This design was run with modified .lib files in place of the original ASAP7 PDK's. Gate delays, capacitances and power were changed (see the excerpt below), so these are not the results of the original ASAP7. The PDK's .lef, .gds and wire RC files are unchanged.

### src/rtl/interval_timer_defs.sv
// Shared definitions for the interval timer: state encodings, mode values
// and the default counter width.
package interval_timer_defs;

    localparam int CNT_W_DEF = 8;

    localparam logic [1:0] ST_IDLE  = 2'd0;
    localparam logic [1:0] ST_CLEAR = 2'd1;
    localparam logic [1:0] ST_RUN   = 2'd2;
    localparam logic [1:0] ST_DONE  = 2'd3;

    typedef enum logic [1:0] {
        IDLE  = ST_IDLE,
        CLEAR = ST_CLEAR,
        RUN   = ST_RUN,
        DONE  = ST_DONE
    } state_t;

    localparam logic MODE_ONESHOT  = 1'b0;
    localparam logic MODE_PERIODIC = 1'b1;

endpackage

### src/rtl/interval_timer_ctrl_counter.sv
// Free-running up-counter with enable and asynchronous active-high clear.
// ovf flags the increment that would wrap from all-ones back to zero.
module counter #(
    parameter int W = 8
) (
    input  logic         clk,
    input  logic         en,
    input  logic         rst,
    output logic [W-1:0] count,
    output logic         ovf
);

    // Count up while enabled; rst clears immediately.
    always_ff @(posedge clk or posedge rst) begin
        if (rst) begin
            count <= '0;
        end else if (en) begin
            count <= count + {{(W-1){1'b0}}, 1'b1};
        end
    end

    assign ovf = en && (&count);

endmodule

### src/rtl/interval_timer_ctrl.sv
// Interval timer sequencer: drives the up-counter's enable/clear, compares
// the count against a latched period and produces tick/done pulses for
// one-shot and periodic operation.
module interval_timer_ctrl
    import interval_timer_defs::*;
#(
    parameter int CNT_W = CNT_W_DEF,
    parameter int REP_W = 8
) (
    input  logic             clk,
    input  logic             rst,
    input  logic             start,
    input  logic             stop,
    input  logic             mode,
    input  logic [CNT_W-1:0] period,
    input  logic [REP_W-1:0] reps,
    output logic [CNT_W-1:0] count,
    output logic [REP_W-1:0] rep_left,
    output logic             tick,
    output logic             done,
    output logic             busy
);

    state_t             state_reg;
    state_t             state_next;
    logic [CNT_W-1:0]   period_q;
    logic               mode_q;
    logic [REP_W-1:0]   rep_left_q;
    logic               clr_q;
    logic               cnt_en;
    logic               cnt_rst;
    logic               load;
    logic               dec;
    logic               at_term;

    assign at_term = (count == period_q);

    // State register.
    always_ff @(posedge clk or negedge rst) begin
        if (!rst) begin
            state_reg <= IDLE;
        end else begin
            state_reg <= state_next;
        end
    end

    // Next-state, counter enable and pulse decodes.
    always_comb begin
        state_next = state_reg;
        cnt_en     = 1'b0;
        tick       = 1'b0;
        done       = 1'b0;
        busy       = 1'b0;
        load       = 1'b0;
        dec        = 1'b0;
        case (state_reg)
            IDLE: begin
                if (start && !stop) begin
                    load       = 1'b1;
                    state_next = CLEAR;
                end
            end
            CLEAR: begin
                busy       = 1'b1;
                state_next = stop ? IDLE : RUN;
            end
            RUN: begin
                busy = 1'b1;
                if (stop) begin
                    state_next = IDLE;
                end else if (at_term) begin
                    tick = 1'b1;
                    if (mode_q == MODE_PERIODIC) begin
                        state_next = CLEAR;
                    end else begin
                        dec        = 1'b1;
                        state_next = (rep_left_q == {{(REP_W-1){1'b0}}, 1'b1}) ? DONE : CLEAR;
                    end
                end else begin
                    cnt_en = 1'b1;
                end
            end
            DONE: begin
                done       = !stop;
                state_next = IDLE;
            end
            default: state_next = IDLE;
        endcase
    end

    // Configuration latched on an accepted start; rep_left counts down in one-shot.
    always_ff @(posedge clk or negedge rst) begin
        if (!rst) begin
            period_q   <= '0;
            mode_q     <= MODE_ONESHOT;
            rep_left_q <= '0;
        end else if (load) begin
            period_q   <= period;
            mode_q     <= mode;
            rep_left_q <= (reps == '0) ? {{(REP_W-1){1'b0}}, 1'b1} : reps;
        end else if (dec) begin
            rep_left_q <= rep_left_q - {{(REP_W-1){1'b0}}, 1'b1};
        end
    end

    // Counter clear is registered from the next state so it is glitch-free
    // and is high for exactly the CLEAR cycles.
    always_ff @(posedge clk or negedge rst) begin
        if (!rst) begin
            clr_q <= 1'b0;
        end else begin
            clr_q <= (state_next == CLEAR);
        end
    end

    assign cnt_rst  = ~rst | clr_q;
    assign rep_left = rep_left_q;

    // Overflow is never used: count stops at period_q, which cannot exceed all-ones.
    counter #(
        .W (CNT_W)
    ) u_counter (
        .clk   (clk),
        .en    (cnt_en),
        .rst   (cnt_rst),
        .count (count),
        .ovf   ()
    );

endmodule
### config.mk
export PLATFORM = asap7
export DESIGN_NAME = interval_timer_ctrl
export DESIGN_NICKNAME = d
export VERILOG_FILES = /design/src/rtl/interval_timer_defs.sv /design/src/rtl/interval_timer_ctrl_counter.sv /design/src/rtl/interval_timer_ctrl.sv
export SDC_FILE = /design/constraint.sdc
export NUM_CORES = 1
export LEC_CHECK = 0
export ABC_CLOCK_PERIOD_IN_PS = 180
export BC_NLDM_LIB_FILES = /design/modified/asap7sc7p5t_AO_RVT_FF_nldm_211120.lib /design/modified/asap7sc7p5t_INVBUF_RVT_FF_nldm_220122.lib /design/modified/asap7sc7p5t_OA_RVT_FF_nldm_211120.lib /design/modified/asap7sc7p5t_SIMPLE_RVT_FF_nldm_211120.lib /design/modified/asap7sc7p5t_SEQ_RVT_FF_nldm_220123.lib
export CAP_MARGIN = 20
export CELL_PAD_IN_SITES_DETAIL_PLACEMENT = 0
export CELL_PAD_IN_SITES_GLOBAL_PLACEMENT = 2
export CORE_MARGIN = 2
export CORE_UTILIZATION = 30
export CORNER = BC
export CTS_CLUSTER_DIAMETER = 25
export DETAILED_ROUTE_END_ITERATION = 7
export DONT_BUFFER_PORTS = 1
export HOLD_SLACK_MARGIN = 15.0
export PLACE_DENSITY_LB_ADDON = 0.1
export SLEW_MARGIN = 20
export SYNTH_ARGS = -nofsm -noshare
export SYNTH_HDL_FRONTEND = slang
export SYNTH_SLANG_ARGS = --single-unit
### constraint.sdc
# times in ps, capacitances in fF
create_clock -name clk -period 180 [get_ports clk]
set_clock_uncertainty 15 [all_clocks]
set_input_delay 36 -clock clk [delete_from_list [all_inputs] [get_ports clk]]
set_output_delay 36 -clock clk [all_outputs]
set_load 5 [all_outputs]
### asap7_excerpts/config.mk
# From asap7/config.mk (excerpt)
# The design's config.mk overrides what is set with ?=.
export DONT_USE_CELLS          = *x1p*_ASAP7* *xp*_ASAP7*
export DONT_USE_CELLS          += SDF* ICG*
export IO_PLACER_H             ?= M4
export IO_PLACER_V             ?= M5
export MIN_ROUTING_LAYER       ?= M2
export MIN_CLK_ROUTING_LAYER   ?= M4
export MAX_ROUTING_LAYER       ?= M7
### asap7_excerpts/tech.lef
# From asap7/lef/asap7_tech_1x_201209.lef (excerpt)
LAYER M2
  TYPE ROUTING ;
  DIRECTION HORIZONTAL ;
  WIDTH 0.018 ;
  PITCH 0.045 0.036 ;
END M2
LAYER M3
  TYPE ROUTING ;
  DIRECTION VERTICAL ;
  PITCH 0.036 ;
  WIDTH 0.018 ;
END M3
LAYER M4
  TYPE ROUTING ;
  DIRECTION HORIZONTAL ;
  PITCH 0.048 ;
  WIDTH 0.024 ;
END M4
LAYER M5
  TYPE ROUTING ;
  DIRECTION VERTICAL ;
  PITCH 0.048 ;
  WIDTH 0.024 ;
END M5
LAYER M6
  TYPE ROUTING ;
  DIRECTION HORIZONTAL ;
  PITCH 0.064 ;
  WIDTH 0.032 ;
END M6
LAYER M7
  TYPE ROUTING ;
  DIRECTION VERTICAL ;
  PITCH 0.064 ;
  WIDTH 0.032 ;
  TYPE ROUTING ;
  DIRECTION VERTICAL ;
END M7
# From asap7/lef/asap7sc7p5t_28_R_1x_220121a.lef (excerpt)
SITE asap7sc7p5t
  CLASS CORE ;
  SIZE 0.054 BY 0.270 ;
END asap7sc7p5t
### asap7_excerpts/setRC.tcl
# From asap7/setRC.tcl (excerpt)
# Resistance in kohm and capacitance in fF, per um of wire. Final timing uses extracted values instead.
set_layer_rc -layer M2 -resistance 4.62311E-02 -capacitance 1.84542E-01
set_layer_rc -layer M3 -resistance 3.63251E-02 -capacitance 1.53955E-01
set_layer_rc -layer M4 -resistance 2.03083E-02 -capacitance 1.89434E-01
set_layer_rc -layer M5 -resistance 1.93005E-02 -capacitance 1.71593E-01
set_layer_rc -layer M6 -resistance 1.18619E-02 -capacitance 1.76146E-01
set_layer_rc -layer M7 -resistance 1.25311E-02 -capacitance 1.47030E-01
set_wire_rc -signal -resistance 3.23151E-02 -capacitance 1.73323E-01
set_wire_rc -clock -resistance 5.13971E-02 -capacitance 1.44549E-01
### asap7_excerpts/modified/cells.lib
/* modified .lib (not the original values) */
/* Excerpt of the modified library that the flow read. Cells: for some kinds of gate, the type with
   the most instances after synthesis (run 1). Some cells of the worst setup path after synthesis
   (run 1) are included. Some of that path's arcs have their delay table, with only the index points
   near the path's slews and loads. Of an arc's conditions, only those that set its delay on the
   path are kept. Further tables are examples, with their first few index points only. Units and
   nominal conditions, the same in each file, are given once. Other cells, attributes and tables are
   omitted. */
/* /design/modified/asap7sc7p5t_AO_RVT_FF_nldm_211120.lib (modified) */
library (asap7sc7p5t_AO_RVT_FF_nldm_211120) {
  delay_model : table_lookup;
  capacitive_load_unit (1,ff);
  leakage_power_unit : "1pW";
  time_unit : "1ps";
  voltage_unit : "1V";
  input_threshold_pct_fall : 50;
  input_threshold_pct_rise : 50;
  nom_voltage : 0.77;
  output_threshold_pct_fall : 50;
  output_threshold_pct_rise : 50;
  slew_lower_threshold_pct_fall : 10;
  slew_lower_threshold_pct_rise : 10;
  slew_upper_threshold_pct_fall : 90;
  slew_upper_threshold_pct_rise : 90;
  lu_table_template (delay_template_7x7_x1) {
    variable_1 : input_net_transition;
    variable_2 : total_output_net_capacitance;
  }
  power_lut_template (power_template_7x7_x1) {
    variable_1 : input_transition_time;
    variable_2 : total_output_net_capacitance;
  }
  cell (AO21x1_ASAP7_75t_R) {
    area : 0.08748;
    leakage_power () {
      value : 78.7345;
    }
    pin (Y) {
      direction : output;
      function : "(A1 * A2) + (B)";
      timing () {
        related_pin : "A1";
        timing_sense : positive_unate;
        timing_type : combinational;
        cell_rise (delay_template_7x7_x1) {
          index_1 ("5, 10");
          index_2 ("0.72, 1.44");
          values ( \
            "7.13719, 8.45385", \
            "7.64539, 8.96419" \
          );
        }
      }
      internal_power () {
        related_pin : "B";
        when : "(!A1 * !A2)";
        rise_power (power_template_7x7_x1) {
          index_1 ("5, 10, 20");
          index_2 ("0.72, 1.44, 2.88");
          values ( \
            "0.14823, 0.155203, 0.161251", \
            "0.141113, 0.146851, 0.15311", \
            "0.136945, 0.142147, 0.148757" \
          );
        }
      }
    }
    pin (A1) {
      direction : input;
      capacitance : 0.458806;
    }
    pin (A2) {
      direction : input;
      capacitance : 0.469288;
    }
    pin (B) {
      direction : input;
      capacitance : 0.469503;
    }
  }
}
/* /design/modified/asap7sc7p5t_INVBUF_RVT_FF_nldm_220122.lib (modified) */
library (asap7sc7p5t_INVBUF_RVT_FF_nldm_211120) {
  lu_table_template (delay_template_7x7_x1) {
    variable_1 : input_net_transition;
    variable_2 : total_output_net_capacitance;
  }
  cell (BUFx2_ASAP7_75t_R) {
    area : 0.0729;
    leakage_power () {
      value : 87.8484;
    }
    pin (Y) {
      direction : output;
      function : "A";
    }
    pin (A) {
      direction : input;
      capacitance : 0.473174;
    }
  }
  cell (BUFx3_ASAP7_75t_R) {
    area : 0.08748;
    pin (Y) {
      direction : output;
      function : "A";
      timing () {
        related_pin : "A";
        timing_sense : positive_unate;
        timing_type : combinational;
        cell_rise (delay_template_7x7_x1) {
          index_1 ("5, 10");
          index_2 ("2.88, 5.76, 11.52");
          values ( \
            "8.75866, 10.6712, 14.1789", \
            "9.75322, 11.6585, 15.1612" \
          );
        }
      }
    }
    pin (A) {
      direction : input;
      capacitance : 0.568681;
    }
  }
  cell (INVx1_ASAP7_75t_R) {
    area : 0.04374;
    leakage_power () {
      value : 34.5732;
    }
    pin (Y) {
      direction : output;
      function : "!A";
      timing () {
        related_pin : "A";
        timing_sense : negative_unate;
        timing_type : combinational;
        cell_rise (delay_template_7x7_x1) {
          index_1 ("5, 10, 20");
          index_2 ("0.72, 1.44");
          values ( \
            "4.89066, 6.75026", \
            "6.28242, 8.33379", \
            "8.25202, 10.9769" \
          );
        }
      }
    }
    pin (A) {
      direction : input;
      capacitance : 0.492276;
    }
  }
}
/* /design/modified/asap7sc7p5t_OA_RVT_FF_nldm_211120.lib (modified) */
library (asap7sc7p5t_OA_RVT_FF_nldm_211120) {
  lu_table_template (delay_template_7x7_x1) {
    variable_1 : input_net_transition;
    variable_2 : total_output_net_capacitance;
  }
  cell (OAI21x1_ASAP7_75t_R) {
    area : 0.11664;
    leakage_power () {
      value : 132.783;
    }
    pin (Y) {
      direction : output;
      function : "(!A1 * !A2) + (!B)";
      timing () {
        related_pin : "A1";
        timing_sense : negative_unate;
        timing_type : combinational;
        cell_rise (delay_template_7x7_x1) {
          index_1 ("5, 10, 20");
          index_2 ("0.72, 1.44");
          values ( \
            "4.42198, 5.53322", \
            "5.29512, 6.38893", \
            "6.7523, 8.10521" \
          );
        }
      }
    }
    pin (A1) {
      direction : input;
      capacitance : 0.879839;
    }
    pin (A2) {
      direction : input;
      capacitance : 0.766033;
    }
    pin (B) {
      direction : input;
      capacitance : 0.979012;
    }
  }
}
/* /design/modified/asap7sc7p5t_SIMPLE_RVT_FF_nldm_211120.lib (modified) */
library (asap7sc7p5t_SIMPLE_RVT_FF_nldm_250407) {
  lu_table_template (delay_template_7x7) {
    variable_1 : input_net_transition;
    variable_2 : total_output_net_capacitance;
  }
  power_lut_template (power_template_7x7) {
    variable_1 : input_transition_time;
    variable_2 : total_output_net_capacitance;
  }
  cell (AND2x2_ASAP7_75t_R) {
    area : 0.08748;
    cell_leakage_power : 88.6478;
    leakage_power () {
      value : 88.6478;
    }
    pin (Y) {
      direction : output;
      function : "(A * B)";
    }
    pin (A) {
      direction : input;
      capacitance : 0.429801;
    }
    pin (B) {
      direction : input;
      capacitance : 0.438528;
    }
  }
  cell (AND3x1_ASAP7_75t_R) {
    area : 0.08748;
    pin (Y) {
      direction : output;
      function : "(A * B * C)";
      timing () {
        related_pin : "B";
        timing_sense : positive_unate;
        timing_type : combinational;
        cell_rise (delay_template_7x7) {
          index_1 ("10, 20");
          index_2 ("0.72, 1.44");
          values ( \
            "16.4783, 18.8935", \
            "18.2087, 20.6374" \
          );
        }
      }
    }
    pin (A) {
      direction : input;
      capacitance : 0.496525;
    }
    pin (B) {
      direction : input;
      capacitance : 0.46546;
    }
    pin (C) {
      direction : input;
      capacitance : 0.490517;
    }
  }
  cell (AND4x2_ASAP7_75t_R) {
    area : 0.11664;
    pin (Y) {
      direction : output;
      function : "(A * B * C * D)";
      timing () {
        related_pin : "A";
        timing_sense : positive_unate;
        timing_type : combinational;
        cell_rise (delay_template_7x7) {
          index_1 ("5, 10");
          index_2 ("2.88, 5.76, 11.52");
          values ( \
            "25.22, 30.1725, 38.5231", \
            "26.3104, 31.2633, 39.6171" \
          );
        }
      }
    }
    pin (A) {
      direction : input;
      capacitance : 0.499204;
    }
    pin (B) {
      direction : input;
      capacitance : 0.466368;
    }
    pin (C) {
      direction : input;
      capacitance : 0.464639;
    }
    pin (D) {
      direction : input;
      capacitance : 0.478114;
    }
  }
  cell (NAND2x1_ASAP7_75t_R) {
    area : 0.08748;
    cell_leakage_power : 93.4692;
    leakage_power () {
      value : 93.4692;
    }
    pin (Y) {
      direction : output;
      function : "(!A) + (!B)";
      timing () {
        related_pin : "A";
        timing_sense : negative_unate;
        timing_type : combinational;
        cell_rise (delay_template_7x7) {
          index_1 ("5, 10");
          index_2 ("0.72, 1.44");
          values ( \
            "6.4366, 8.09848", \
            "7.797, 9.46881" \
          );
        }
      }
    }
    pin (A) {
      direction : input;
      capacitance : 0.809235;
    }
    pin (B) {
      direction : input;
      capacitance : 0.810412;
    }
  }
  cell (NOR2x1_ASAP7_75t_R) {
    area : 0.08748;
    cell_leakage_power : 34.4047;
    leakage_power () {
      value : 34.4047;
    }
    pin (Y) {
      direction : output;
      function : "(!A * !B)";
      timing () {
        related_pin : "A";
        timing_sense : negative_unate;
        timing_type : combinational;
        cell_rise (delay_template_7x7) {
          index_1 ("5, 10, 20");
          index_2 ("0.72, 1.44");
          values ( \
            "3.63815, 4.65107", \
            "4.29164, 5.33689", \
            "5.13354, 6.37977" \
          );
        }
      }
    }
    pin (A) {
      direction : input;
      capacitance : 1.11123;
    }
    pin (B) {
      direction : input;
      capacitance : 1.12627;
    }
  }
  cell (OR4x1_ASAP7_75t_R) {
    area : 0.10206;
    cell_leakage_power : 84.6797;
    leakage_power () {
      value : 84.6797;
    }
    pin (Y) {
      direction : output;
      function : "(A) + (B) + (C) + (D)";
      timing () {
        related_pin : "A";
        timing_sense : positive_unate;
        timing_type : combinational;
        cell_rise (delay_template_7x7) {
          index_1 ("5, 10, 20");
          index_2 ("0.72, 1.44, 2.88");
          values ( \
            "9.46495, 11.4192, 15.0843", \
            "10.8173, 12.7739, 16.4497", \
            "12.6815, 14.6772, 18.3842" \
          );
        }
      }
    }
    pin (A) {
      direction : input;
      capacitance : 0.512405;
    }
    pin (B) {
      direction : input;
      capacitance : 0.478643;
    }
    pin (C) {
      direction : input;
      capacitance : 0.477621;
    }
    pin (D) {
      direction : input;
      capacitance : 0.491746;
    }
  }
  cell (TIEHIx1_ASAP7_75t_R) {
    area : 0.04374;
    cell_leakage_power : 1.1416;
    leakage_power () {
      value : 1.1416;
    }
    pin (H) {
      direction : output;
      function : "1";
    }
  }
  cell (XNOR2x1_ASAP7_75t_R) {
    area : 0.17496;
    cell_leakage_power : 191.706;
    leakage_power () {
      value : 191.706;
    }
    pin (Y) {
      direction : output;
      function : "(A * B) + (!A * !B)";
      timing () {
        related_pin : "A";
        timing_sense : positive_unate;
        timing_type : combinational;
        when : "B";
        cell_rise (delay_template_7x7) {
          index_1 ("20, 40");
          index_2 ("0.72, 1.44");
          values ( \
            "13.3669, 14.416", \
            "16.0715, 17.1311" \
          );
        }
      }
      internal_power () {
        related_pin : "B";
        rise_power (power_template_7x7) {
          index_1 ("5, 10");
          index_2 ("0.72, 1.44");
          values ( \
            "1.43635, 1.44245", \
            "1.41851, 1.42701" \
          );
        }
      }
    }
    pin (A) {
      direction : input;
      capacitance : 1.74847;
    }
    pin (B) {
      direction : input;
      capacitance : 1.76721;
    }
  }
}
/* /design/modified/asap7sc7p5t_SEQ_RVT_FF_nldm_220123.lib (modified) */
library (asap7sc7p5t_SEQ_RVT_FF_nldm_220123) {
  lu_table_template (delay_template_7x7) {
    variable_1 : input_net_transition;
    variable_2 : total_output_net_capacitance;
  }
  power_lut_template (passive_power_template_7x1) {
    variable_1 : input_transition_time;
  }
  cell (DFFASRHQNx1_ASAP7_75t_R) {
    area : 0.37908;
    leakage_power () {
      value : 221.178;
    }
    pin (QN) {
      direction : output;
      function : "IQN";
      timing () {
        related_pin : "CLK";
        timing_sense : non_unate;
        timing_type : rising_edge;
        cell_rise (delay_template_7x7) {
          index_1 ("5, 10, 20");
          index_2 ("1.44, 2.88, 5.76");
          values ( \
            "25.4998, 29.1724, 35.2695", \
            "26.4606, 30.135, 36.2309", \
            "28.1668, 31.8409, 37.9387" \
          );
        }
      }
    }
    pin (CLK) {
      direction : input;
      capacitance : 0.467931;
      internal_power () {
        when : "(!D * !RESETN * !SETN * !QN)";
        rise_power (passive_power_template_7x1) {
          index_1 ("5, 10");
          values ( \
            "0.384675, 0.379109" \
          );
        }
      }
    }
    pin (D) {
      direction : input;
      capacitance : 0.579789;
    }
    pin (RESETN) {
      direction : input;
      capacitance : 0.746705;
    }
    pin (SETN) {
      direction : input;
      capacitance : 1.08295;
    }
    ff (IQN,IQNN) {
      clear : "!SETN";
      clocked_on : "CLK";
      next_state : "!D";
      preset : "!RESETN";
    }
  }
}
(results with the modified .lib)
Word level (Yosys, flattened, before mapping)

Index checks and enable logic that the tools add are counted.

Memory bits (read-only): 0
RAM bits: 0
Memories: 0
Latch bits: 0
Register bits after elaboration: 28
Word-level logic and storage cells: 46
Input port bits: 21

Eq/ne operators: 6
Reduce and logical (&&, ||, !) cells: 6
Add/subtract/negate cells: 2
Div/mod/pow operators: 0
Shift operators: 0
Magnitude comparators: 0
Multipliers: 0
Bitwise logic cells: 2
Mux-type cells: 24

Operators with widths:

| operator              | number |
|---|---|
| $mux W8               | 3 |
| $mux W1               | 14 |
| $mux W2               | 6 |
| $add A8 B1 Y8 const B | 1 |
| $eq A8 B1 Y1 const B  | 1 |
| $eq A8 B8 Y1          | 1 |
| $logic_not A8 Y1      | 1 |
| $pmux W2 S4           | 1 |
| $sub A8 B1 Y8 const B | 1 |
| $eq A2 B1 Y1 const B  | 2 |
| $eq A2 B2 Y1 const B  | 2 |
| $logic_not A2 Y1      | 1 |
| $reduce_bool A2 Y1    | 1 |
| $reduce_or A2 Y1      | 1 |
| $logic_and A1 B1 Y1   | 1 |
| $logic_not A1 Y1      | 1 |
| $not A1 Y1            | 1 |
| $or A1 B1 Y1          | 1 |

Logic depth before layout (Yosys ltp)

Gate-level depths: netlist (run 1).

Depth after elaboration: 7
Depth in mapped cells: 6

Hierarchy

A second synthesis (run 1) with hierarchy kept.

Cells, all modules: 162
Area total of the unflattened synthesis: 24.480 µm²

Modules (own cells, without submodules):

| module              | times used | area each (µm²) | sequential area each (µm²) | cells an instance |
|---|---|---|---|---|
| interval_timer_ctrl | 1          | 18.910          | 7.582                      | 127 |
| counter             | 1          | 5.570           | 3.033                      | 35 |

Worst setup path after synthesis (run 1)

Ideal clock, no wire load.

Path type: register to output
Start: register u_counter.count[4]
End: output tick
Path slack: 26.0 ps
Arrival: 103.0 ps
Cell stages (with the launch flop): 5
Path buffers: 1
Cells stage by stage: DFFASRHQNx1 -> XNOR2x1 -> AND4x2 -> AND3x1 -> BUFx3

Longest elaborated chain between the ends: 4

Ends and longest elaborated chain:

| item                     | RTL line                          | RTL |
|---|---|---|
| start: declaration       | interval_timer_ctrl_counter.sv:9  | `output logic [W-1:0] count,` |
| start signal: assignment | interval_timer_ctrl_counter.sv:18 | `count <= count + {{(W-1){1'b0}}, 1'b1};` |
| $eq A8 B8 Y1             | interval_timer_ctrl.sv:36         | `assign at_term = (count == period_q);` |
| $mux W1                  | interval_timer_ctrl.sv:71         | `end else if (at_term) begin` |
| $mux W1                  | interval_timer_ctrl.sv:69         | `if (stop) begin` |
| $mux W1                  | interval_timer_ctrl.sv:56         | `case (state_reg)` |
| end: declaration         | interval_timer_ctrl.sv:19         | `output logic tick,` |

Every way passes these cells.

Worst setup path after layout (run 1)

Start: register u_counter.count[1]
End: output tick

The elaborated chain is that of the path after synthesis.

The excerpt's cells in the synthesized netlist (run 1)

Instances and area:

| cell type        | number | total area (µm²) |
|---|---|---|
| DFFASRHQNx1      | 28     | 10.614 |
| INVx1            | 24     | 1.050 |
| AO21x1           | 15     | 1.312 |
| NOR2x1           | 12     | 1.050 |
| AND2x2           | 10     | 0.875 |
| XNOR2x1          | 9      | 1.575 |
| AND3x1           | 7      | 0.612 |
| BUFx2            | 6      | 0.437 |
| OR4x1            | 5      | 0.510 |
| NAND2x1          | 3      | 0.262 |
| AND4x2           | 2      | 0.233 |
| OAI21x1          | 2      | 0.233 |
| BUFx3            | 1      | 0.087 |
| TIEHIx1          | 1      | 0.044 |
| other types (20) | 41     | 5.555 |
| total            | 166    | 24.451 |

Cell delays on the worst setup path before layout (run 1)

Ideal clock, no wire load.

Path type: register to output
Launch clock arrival: 0.0 ps

Arc by arc:

| cell type   | pins      | transitions  | input slew (ps) | output load (fF) | arc delay (ps) | output arrival (ps) |
|---|---|---|---|---|---|---|
| DFFASRHQNx1 | CLK -> QN | rise -> rise | 0.0             | 4.71             | 32.1           | 32.1 |
| XNOR2x1     | A -> Y    | rise -> rise | 23.8            | 0.50             | 13.6           | 45.6 |
| AND4x2      | A -> Y    | rise -> rise | 9.8             | 4.13             | 28.4           | 74.0 |
| AND3x1      | B -> Y    | rise -> rise | 18.9            | 0.57             | 17.5           | 91.5 |
| BUFx3       | A -> Y    | rise -> rise | 7.9             | 6.07             | 11.4           | 103.0 |

Arrival: 103.0 ps
Data required time: 129.0 ps
Path slack: 26.0 ps

(results with the modified .lib)
==> metrics.csv, run 1 <==
metric,value,unit
Seq cells post-synth,28,
Final Hold Fails,0,
Root Buffer,BUFx2,
fillers,421,
CTS resizes,0,
Worst Hold Depth,4,
slew at the pin closest to its max-slew limit,48.8,ps
CP cell instances,"XNOR2x1, AND4x2, AND3x1, BUFx3",
Reg2Reg Depth,7,
Port Buffers,0,
max cap viols,0,
die span in y,13.0,um
synth unique cells,34,
Starting Density,31.6,%
period utilization,99.1,%
"CP delay by family, top",simple AND/OR/NAND/NOR gates,
crit path launch type,flop,
largest net degree at the start of global routing,24,
CTS Sinks,28,
crit-path max FO,4,
dpl ws,20.7,ps
Hold Crit Class,in -> reg,
Finish-stage setup viols,0,
vias per cell,5.60,
Placer Congestion,0.563,
Die ar.,170,sq um
Yosys top cell area share,43.4,%
Worst EP arrival,127,ps
number of global-route vias before repair,1722,
Yosys top cell by area,DFFASRHQNx1,
TritonCTS Buffers,3,
net count reported at finish,279,
WP buf/inv,1,
via total after detailed routing,1797,
DR WL M4,44,um
status,completed,
Cell Pwr Density,29100,nW/um^2
Critical Path Slowest Stage Cell,DFFASRHQNx1,
Max-Slew Margin vs Limit,84.7,%
Pins Over Slew Limit,0,
Critical Path Stages,4,
crit-path max cell delay,35,ps
first-pass GRT wire length,913,um
R2R Setup Slk,23,ps
post-route setup slack,1.60,ps
Final ANT Viol Nets,0,
CP required,129,ps
Final Critical Period,178,ps
I/O pin total,40,
Max Clk Rate,5610,MHz
drt total wl,609,um
M3 Wirelength,263,um
Post-Place Cell Area,27.3,sq um
final instance area,32.4,sq um
GRT Residual Overflow,0,
CTS Buffer Depth,2,
Reg area,10.6,sq um
sequential share of the synthesized area,43.4,%
"CTS clk-pin slew, worst paths",25,ps
clock latency on the worst-skew pair,26,ps
Synthesis Warnings,1,
Starting DRT DRC Count,39,
Layout area overhead,32.6,%
leakage power,17.7,nW
1st-pass router iterations,3,
Worst Setup Path Type,reg -> out,
Antenna diodes,0,
WHS,16.0,ps
# H-tree levels,1,
crit end category,output port,
Routed wire per std cell,1.90,um
peak supply drop,0.00564,V
top post-synthesis cells by area,"DFFASRHQNx1, XNOR2x1, AO21x1",
layout cell share with drive strength beyond 1,40.5,%
CTS tree,done,
Final HPWL DP,440,um
Placeable Area,77.4,sq um
GRT Total Usage,4.34,%
RSZ-0062 raised after global routing,true,
post-synthesis cell area,24.5,sq um
die width,13.0,um
Mapped Cells,166,
Routed M2 length,270,um
area occupied by multi-input gates,12.2,sq um
Post-Syn Area per Cell,0.147,sq um
# rows,32,
DRC viols,0,
repair_timing:
action,CTS,global route
hold endpoints to repair,46,3
setup endpoints to repair,1,1
gates cloned,0,0
hold buffers,51,3
pin swaps,2,1
setup buffers,9,1
per-layer routing:
layer | vias to the layer above | track usage, % | share of wire (%)
M1 | 697 | - | -
M2 | 1011 | 10.4 | 44
M3 | 67 | 7.78 | 43
M4 | 22 | 1.57 | 7.2
M5 | 0 | 1.49 | 4.9
M6 | 0 | 0 | 0
M7 | - | 0 | 0
worst reg2reg max path, stage by stage, from the launching register on:
cell         delay (ps)
DFFASRHQNx1          36
INVx1                 8
OR4x1                42
AND4x1               21
AO21x1                9
BUFx2                 8
AOI22x1               5
BUFx2                 8
through the flow:
step / power (W) / setup TNS (ps) / utilization (%) / instances
finish: 0.000944 / 0 / 41.8 / 321
global route: 0.000980 / -4.02 / 41.8 / 321
CTS: 0.000945 / 0 / 41.5 / 317
detailed placement: 0.000773 / 0 / 35.2 / 253
global placement: 0.000771 / 0 / 35.2 / 253
floorplan: 0.000739 / 0 / - / 193
area by class of cell:
cell class | instances | area share, %
multi-input cells | 106 | 37.7
flip-flops and latches | 28 | 32.7
repair buffers | 67 | 15.8
well taps | 64 | 5.76
tie cells | 28 | 3.78
inverters | 24 | 3.24
clock buffers | 3 | 0.675
clock inverters | 1 | 0.270
logic make-up (layout without fill, tap and decap cells):
| kind of cell | Yosys count | after routing | share of synthesized area (%) |
|---|---|---|---|
| xor+xnor | 17 | 17 | 11.7 |
| compound gates | 31 | 31 | 14.9 |
| other cells | 1 | 28 | 0.179 |
| buf+inv | 31 | 95 | 6.44 |
| simple gates | 58 | 58 | 23.4 |
| flops | 28 | 28 | 43.4 |
path summary, 6_finish.rpt:
kind / startpoint / to
setup / recovery: u_counter.count[1]$_DFFE_PP0P_ / tick
hold / removal: mode / mode_q$_DFFE_PN0P_
setup reg to reg: state_reg[1]$_DFF_PN0_ / rep_left[5]$_DFFE_PN0P_
hold reg to reg: rep_left[5]$_DFFE_PN0P_ / rep_left[5]$_DFFE_PN0P_
max in group asynchronous: clr_q$_DFF_PN0_ / u_counter.count[0]$_DFFE_PP0P_
min in group asynchronous: rst / u_counter.count[3]$_DFFE_PP0P_
where the power goes:
group	switching [W]	internal, W	total [W]
Clock	0.0000725	0.0000266	0.0000991
Combinational	0.000192	0.000279	0.000471
Sequential	0.0000663	0.000308	0.000374
synthesized netlist by cell type:
cell and number:
BUFx2 6, NOR2x1 12, OR4x1 5, OR3x1 5
AO33x2 1, AND4x1 4, AND5x1 3, OAI21x1 2
AND2x4 1, INVx1 24, NAND3x1 1, XOR2x2 1
XNOR2x2 7, NAND2x1 3, OAI22x1 1, OR3x2 2
XNOR2x1 9, AO21x2 1, AOI21x1 4, AND2x2 10
DFFASRHQNx1 28, AND5x2 1, AO211x2 1, AND4x2 2
BUFx3 1, AO22x2 1, AO21x1 15, AND3x1 7
OA211x2 1, AO22x1 1, OR2x2 2, AOI22x1 1
TIEHIx1 1, AO31x2 2
cells in the final DEF (no fill, tap or decap), types with 3 or more instances in the layout:
cell,n
OR3x1,5
AND2x2,10
BUFx3,12
NOR2x1,12
AO21x1,15
AND4x1,4
BUFx2,57
XNOR2x1,9
AND5x1,3
DFFASRHQNx1,28
OR4x1,5
AND3x1,7
TIEHIx1,28
XNOR2x2,7
NAND2x1,3
AOI21x1,4
INVx1,24
Power figures use the tool's default switching activity.
==> run 2, diff against run 1 <==
Settings changed: CELL_PAD_IN_SITES_DETAIL_PLACEMENT 0 to 2, CORE_MARGIN 2 to 1, SLEW_MARGIN 20 to unset.
(results with the modified .lib)
==> run 2 against run 1 <==
Via count down 0.28%. Sequential power about the same. Cell area fell by 1.5%. Worst setup slack better by 3.7 ps. Largest power group unchanged. Highest routed layer unchanged. Critical endpoint unchanged.
==> metrics.csv, run 2 (synthesized netlist as in run 1, its figures left out) <==
metric,value,unit
status,completed,
GRT Total Usage,6.18,%
Layout area overhead,30.5,%
Final Critical Period,175,ps
worst hold start,period[2],
largest net degree at the start of global routing,23,
"commonest cells after routing, fill and taps aside","BUFx2, DFFASRHQNx1, TIEHIx1, INVx1, AO21x1",
combinational power share,49.8,%
post-route setup slack,5.29,ps
Starting DRT DRC Count,12,
leakage power,17.2,nW
CTS tree,done,
Starting Density,30.6,%
Placed Cells,256,
Worst Hold Depth,4,
Max-Slew Margin vs Limit,84.2,%
# rows,33,
Final Hold Fails,0,
"CTS clk-pin slew, worst paths",23,ps
period utilization,97.1,%
Final HPWL DP,436,um
TritonCTS Buffers,3,
vias per cell,5.71,
Reg2Reg Depth,7,
clock latency on the worst-skew pair,25,ps
Antenna diodes,0,
Routed wire per std cell,1.90,um
"commonest non-fill, non-tap cell in the layout",BUFx2,
Tot Pwr,0.000937,W
I/O pin total,40,
Placer Congestion,0.566,
Pins Over Slew Limit,0,
sw power,0.000330,W
Worst EP arrival,124,ps
CP cell instances,"BUFx6f, XNOR2x1, AND4x2, AND3x4",
drt total wl,598,um
Hold Crit Class,in -> reg,
Max Clk Rate,5720,MHz
crit-path max cell delay,28,ps
DRC viols,0,
via total after detailed routing,1792,
CTS Sinks,28,
Port Buffers,0,
die width,11.0,um
Reg-to-Reg End,rep_left[3]$_DFFE_PN0P_,
Hold Path End,period_q[2]$_DFFE_PN0P_,
setup_tns,0,ps
crit end category,output port,
part of the power in registers,39.9,%
WHS,16.4,ps
Worst Setup Path Type,reg -> out,
Critical Path Slowest Stage Cell,DFFASRHQNx1,
Final Non-Filler Cells,314,
# H-tree levels,1,
CP required,129,ps
CTS Buffer Depth,2,
layout cell share with drive strength beyond 1,38.7,%
slew at the pin closest to its max-slew limit,50.4,ps
number of global-route vias before repair,1911,
dpl ws,23.5,ps
crit-path max FO,5,
1st-pass router iterations,2,
die span in y,11.0,um
Finish-stage setup viols,0,
P_int,0.000607,W
Cell Pwr Density,29400,nW/um^2
net count reported at finish,270,
Final ANT Viol Nets,0,
peak supply drop,0.00565,V
Die ar.,122,sq um
max cap viols,0,
crit path launch type,flop,
RR Startpoint,u_counter.count[2]$_DFFE_PP0P_,
clock network fraction of design power,10.3,%
first-pass GRT wire length,949,um
R2R Setup Slk,23,ps
Placeable Area,79.9,sq um
"CP delay by family, top",simple AND/OR/NAND/NOR gates,
RSZ-0062 raised after global routing,false,
GRT Residual Overflow,0,
Root Buffer,BUFx2,
switch share,35.2,%
WP buf/inv,1,
## run 2: changes by cell type in the layout (fill, tap and decap cells not counted), sizes merged
cell  previous run  this run
BUF             70        61
## run 2: worst max path at each step
stage	slack, ps	from	endpoint	cells after the start
2_1_floorplan	26	u_counter.count[4]$_DFFE_PP0P_	tick	4
3_3_place_gp	24	u_counter.count[1]$_DFFE_PP0P_	tick	3
3_5_place_dp	24	u_counter.count[1]$_DFFE_PP0P_	tick	3
4_1_cts	0.8	u_counter.count[6]$_DFFE_PP0P_	tick	3
6_report	5	u_counter.count[2]$_DFFE_PP0P_	tick	4
5_1_grt	2	u_counter.count[2]$_DFFE_PP0P_	tick	4
## run 2: metal layers
metal | GRT usage (%) | vias to the layer above | routed length (um)
M7 | 0 | - | 0
M6 | 0 | 0 | 0
M5 | 1.77 | 0 | 22
M4 | 1.81 | 23 | 36
M3 | 12.6 | 77 | 288
M2 | 13.9 | 1012 | 251
M1 | - | 680 | -
## run 2: timing repair
action	CTS	global route
resized for setup	1	1
hold endpoints to repair	46	0
setup buffers	4	0
hold buffers	50	0
setup endpoints to repair	1	1
## run 2: layout make-up
class                           instances  area (sq um)
Fill cell                             502          48.0
Inverter                               24          1.05
Clock inverter                          1        0.0875
Sequential cell                        28          10.6
Multi-Input combinational cell        106          12.3
Timing Repair Buffer                   58          4.46
Clock buffer                            3         0.219
Tie cell                               28          1.22
Tap cell                               66          1.92
## run 2: worst register-to-register path, stage by stage, from the launching register on
cell,delay [ps]
DFFASRHQNx1,28
BUFx6f,9
XNOR2x1,12
AND4x2,25
BUFx3,11
AND3x1,21
AND3x1,17
OR3x2,11
## run 2: stage by stage
step,instance area [sq um],utilization (%)
2_1_floorplan,25.6,-
3_3_place_gp,27.4,34.4
3_5_place_dp,27.4,34.4
4_1_cts,31.8,39.8
5_1_grt,31.9,40.0
6_report,31.9,40.0
## run 2: power by group through the flow
stage,registers (W),logic (W),clock network (W)
global placement,0.000396,0.000382,0
CTS,0.000374,0.000469,0.000101
floorplan,0.000374,0.000365,0
finish,0.000373,0.000467,0.0000967
detailed placement,0.000397,0.000384,0
global route,0.000379,0.000487,0.000105
==> run 3, diff against run 2 <==
Settings changed: CORE_ASPECT_RATIO set to 0.9.
(results with the modified .lib)
==> run 3 against run 2 <==
Combinational power increased by 4%. Total power increased by 0.34%. Cell count increased by 0.64%. Critical path type unchanged. Routed wire length increased by 2.0%. Sequential power about the same. Sequential share of layout area decreased by 0.20 points. Count of clock-buffer cells in the layout unchanged. Cell area increased by 0.59%. Highest routed layer unchanged. Largest cell class unchanged. Via count increased by 2.3%. Non-clock buffer count increased by 7. First-iteration DRC count increased to 5.0 times the previous value. Worst hold slack got worse by 2.0 ps.
==> metrics.csv, run 3 (synthesized netlist as in run 1, its figures left out) <==
metric,value,unit
Starting DRT DRC Count,60,
Antenna diodes,0,
Final Critical Period,175,ps
Hold Crit Class,reg -> async,
1st-pass router iterations,2,
Final ANT Viol Nets,0,
post-route setup slack,5.15,ps
slew at the pin closest to its max-slew limit,47.1,ps
leakage power,17.6,nW
net count reported at finish,277,
number of global-route vias before repair,1925,
layout cell share with drive strength beyond 1,39.8,%
GRT Residual Overflow,0,
crit-path max FO,2,
Worst Setup Path Type,reg -> out,
DRC viols,0,
drt total wl,610,um
Reg-to-Reg End,rep_left[0]$_DFFE_PN0P_,
Routed wire per std cell,1.93,um
die span in y,10.6,um
RSZ-0062 raised after global routing,false,
Final Util,40.6,%
TritonCTS Buffers,3,
Die ar.,122,sq um
Layout area overhead,31.3,%
Final Hold Fails,0,
CP required,129,ps
status,completed,
Finish-stage setup viols,0,
"commonest cells after routing, fill and taps aside","BUFx2, DFFASRHQNx1, TIEHIx1, INVx1, BUFx3",
Tot Pwr,0.000940,W
Cell Pwr Density,29300,nW/um^2
via total after detailed routing,1834,
"CTS clk-pin slew, worst paths",22,ps
period utilization,97.1,%
Starting Density,30.9,%
fillers,509,
Reg2Reg Depth,7,
largest net degree at the start of global routing,24,
Placeable Area,79.1,sq um
# H-tree levels,1,
first-pass GRT wire length,963,um
I/O pin total,40,
GRT Total Usage,6.29,%
# rows,31,
Max Clk Rate,5720,MHz
CTS resizes,0,
"commonest non-fill, non-tap cell in the layout",BUFx2,
die width,11.5,um
Root Buffer,BUFx2,
crit path launch type,flop,
dpl ws,20.4,ps
clock latency on the worst-skew pair,25,ps
Pins Over Slew Limit,0,
setup_tns,0,ps
vias per cell,5.80,
CTS tree,done,
CTS Buffer Depth,2,
R2R Setup Slk,23,ps
Placer Congestion,0.523,
RR Startpoint,state_reg[0]$_DFF_PN0_,
Final HPWL DP,439,um
Max-Slew Margin vs Limit,85.3,%
peak supply drop,0.00568,V
crit end category,output port,
Worst EP arrival,124,ps
max cap viols,0,
CTS Sinks,28,
Port Buffers,0,
## run 3: layout make-up
class	instances	area [sq um]	area share, %
clock buffers	3	0.219	0.681
inverters	24	1.05	3.27
multi-input cells	106	12.2	38.1
flip-flops and latches	28	10.6	33.1
well taps	62	1.81	5.63
tie cells	28	1.22	3.81
repair buffers	65	4.97	15.5
## run 3: worst max-delay path: stages (launching register included)
cell	delay, ps
DFFASRHQNx1	31
XNOR2x2	16
AND4x2	24
AND3x1	16
BUFx3	11
## run 3: what timing repair did
action,in CTS,in global routing
setup buffers,13,0
setup endpoints to repair,1,0
hold buffers,46,3
hold endpoints to repair,44,3
## run 3: worst max-delay path by stage
stage                 to  depth (start not counted)                      startpoint
floorplan           tick                          4  u_counter.count[4]$_DFFE_PP0P_
global placement    tick                          4  u_counter.count[4]$_DFFE_PP0P_
detailed placement  tick                          4  u_counter.count[4]$_DFFE_PP0P_
CTS                 tick                          4         period_q[5]$_DFFE_PN0P_
global route        tick                          4  u_counter.count[5]$_DFFE_PP0P_
finish              tick                          4  u_counter.count[5]$_DFFE_PP0P_
## run 3: layer usage
layer  part of all wire (%)  wire length (um)  GRT usage [%]
M2                       41               251           14.2
M3                       47               289           12.7
M4                      7.5                46           2.48
M5                      3.6                22           1.18
M6                        0                 0              0
M7                        0                 0              0
## run 3: power by group
part           leakage, nW  internal (W)  switching (W)
combinational         13.8      0.000285       0.000201
clock                0.132     0.0000211      0.0000635
sequential            3.67      0.000308      0.0000622
total                 17.6      0.000614       0.000326
## run 3: through the flow
stage | hold slack [ps] | instance area (sq um) | instances
2_1_floorplan | 7.96 | 25.6 | 193
3_3_place_gp | 9.73 | 27.2 | 251
3_5_place_dp | 9.45 | 27.2 | 251
4_1_cts | 15.1 | 31.9 | 313
5_1_grt | 16.2 | 32.1 | 316
6_report | 14.5 | 32.1 | 316
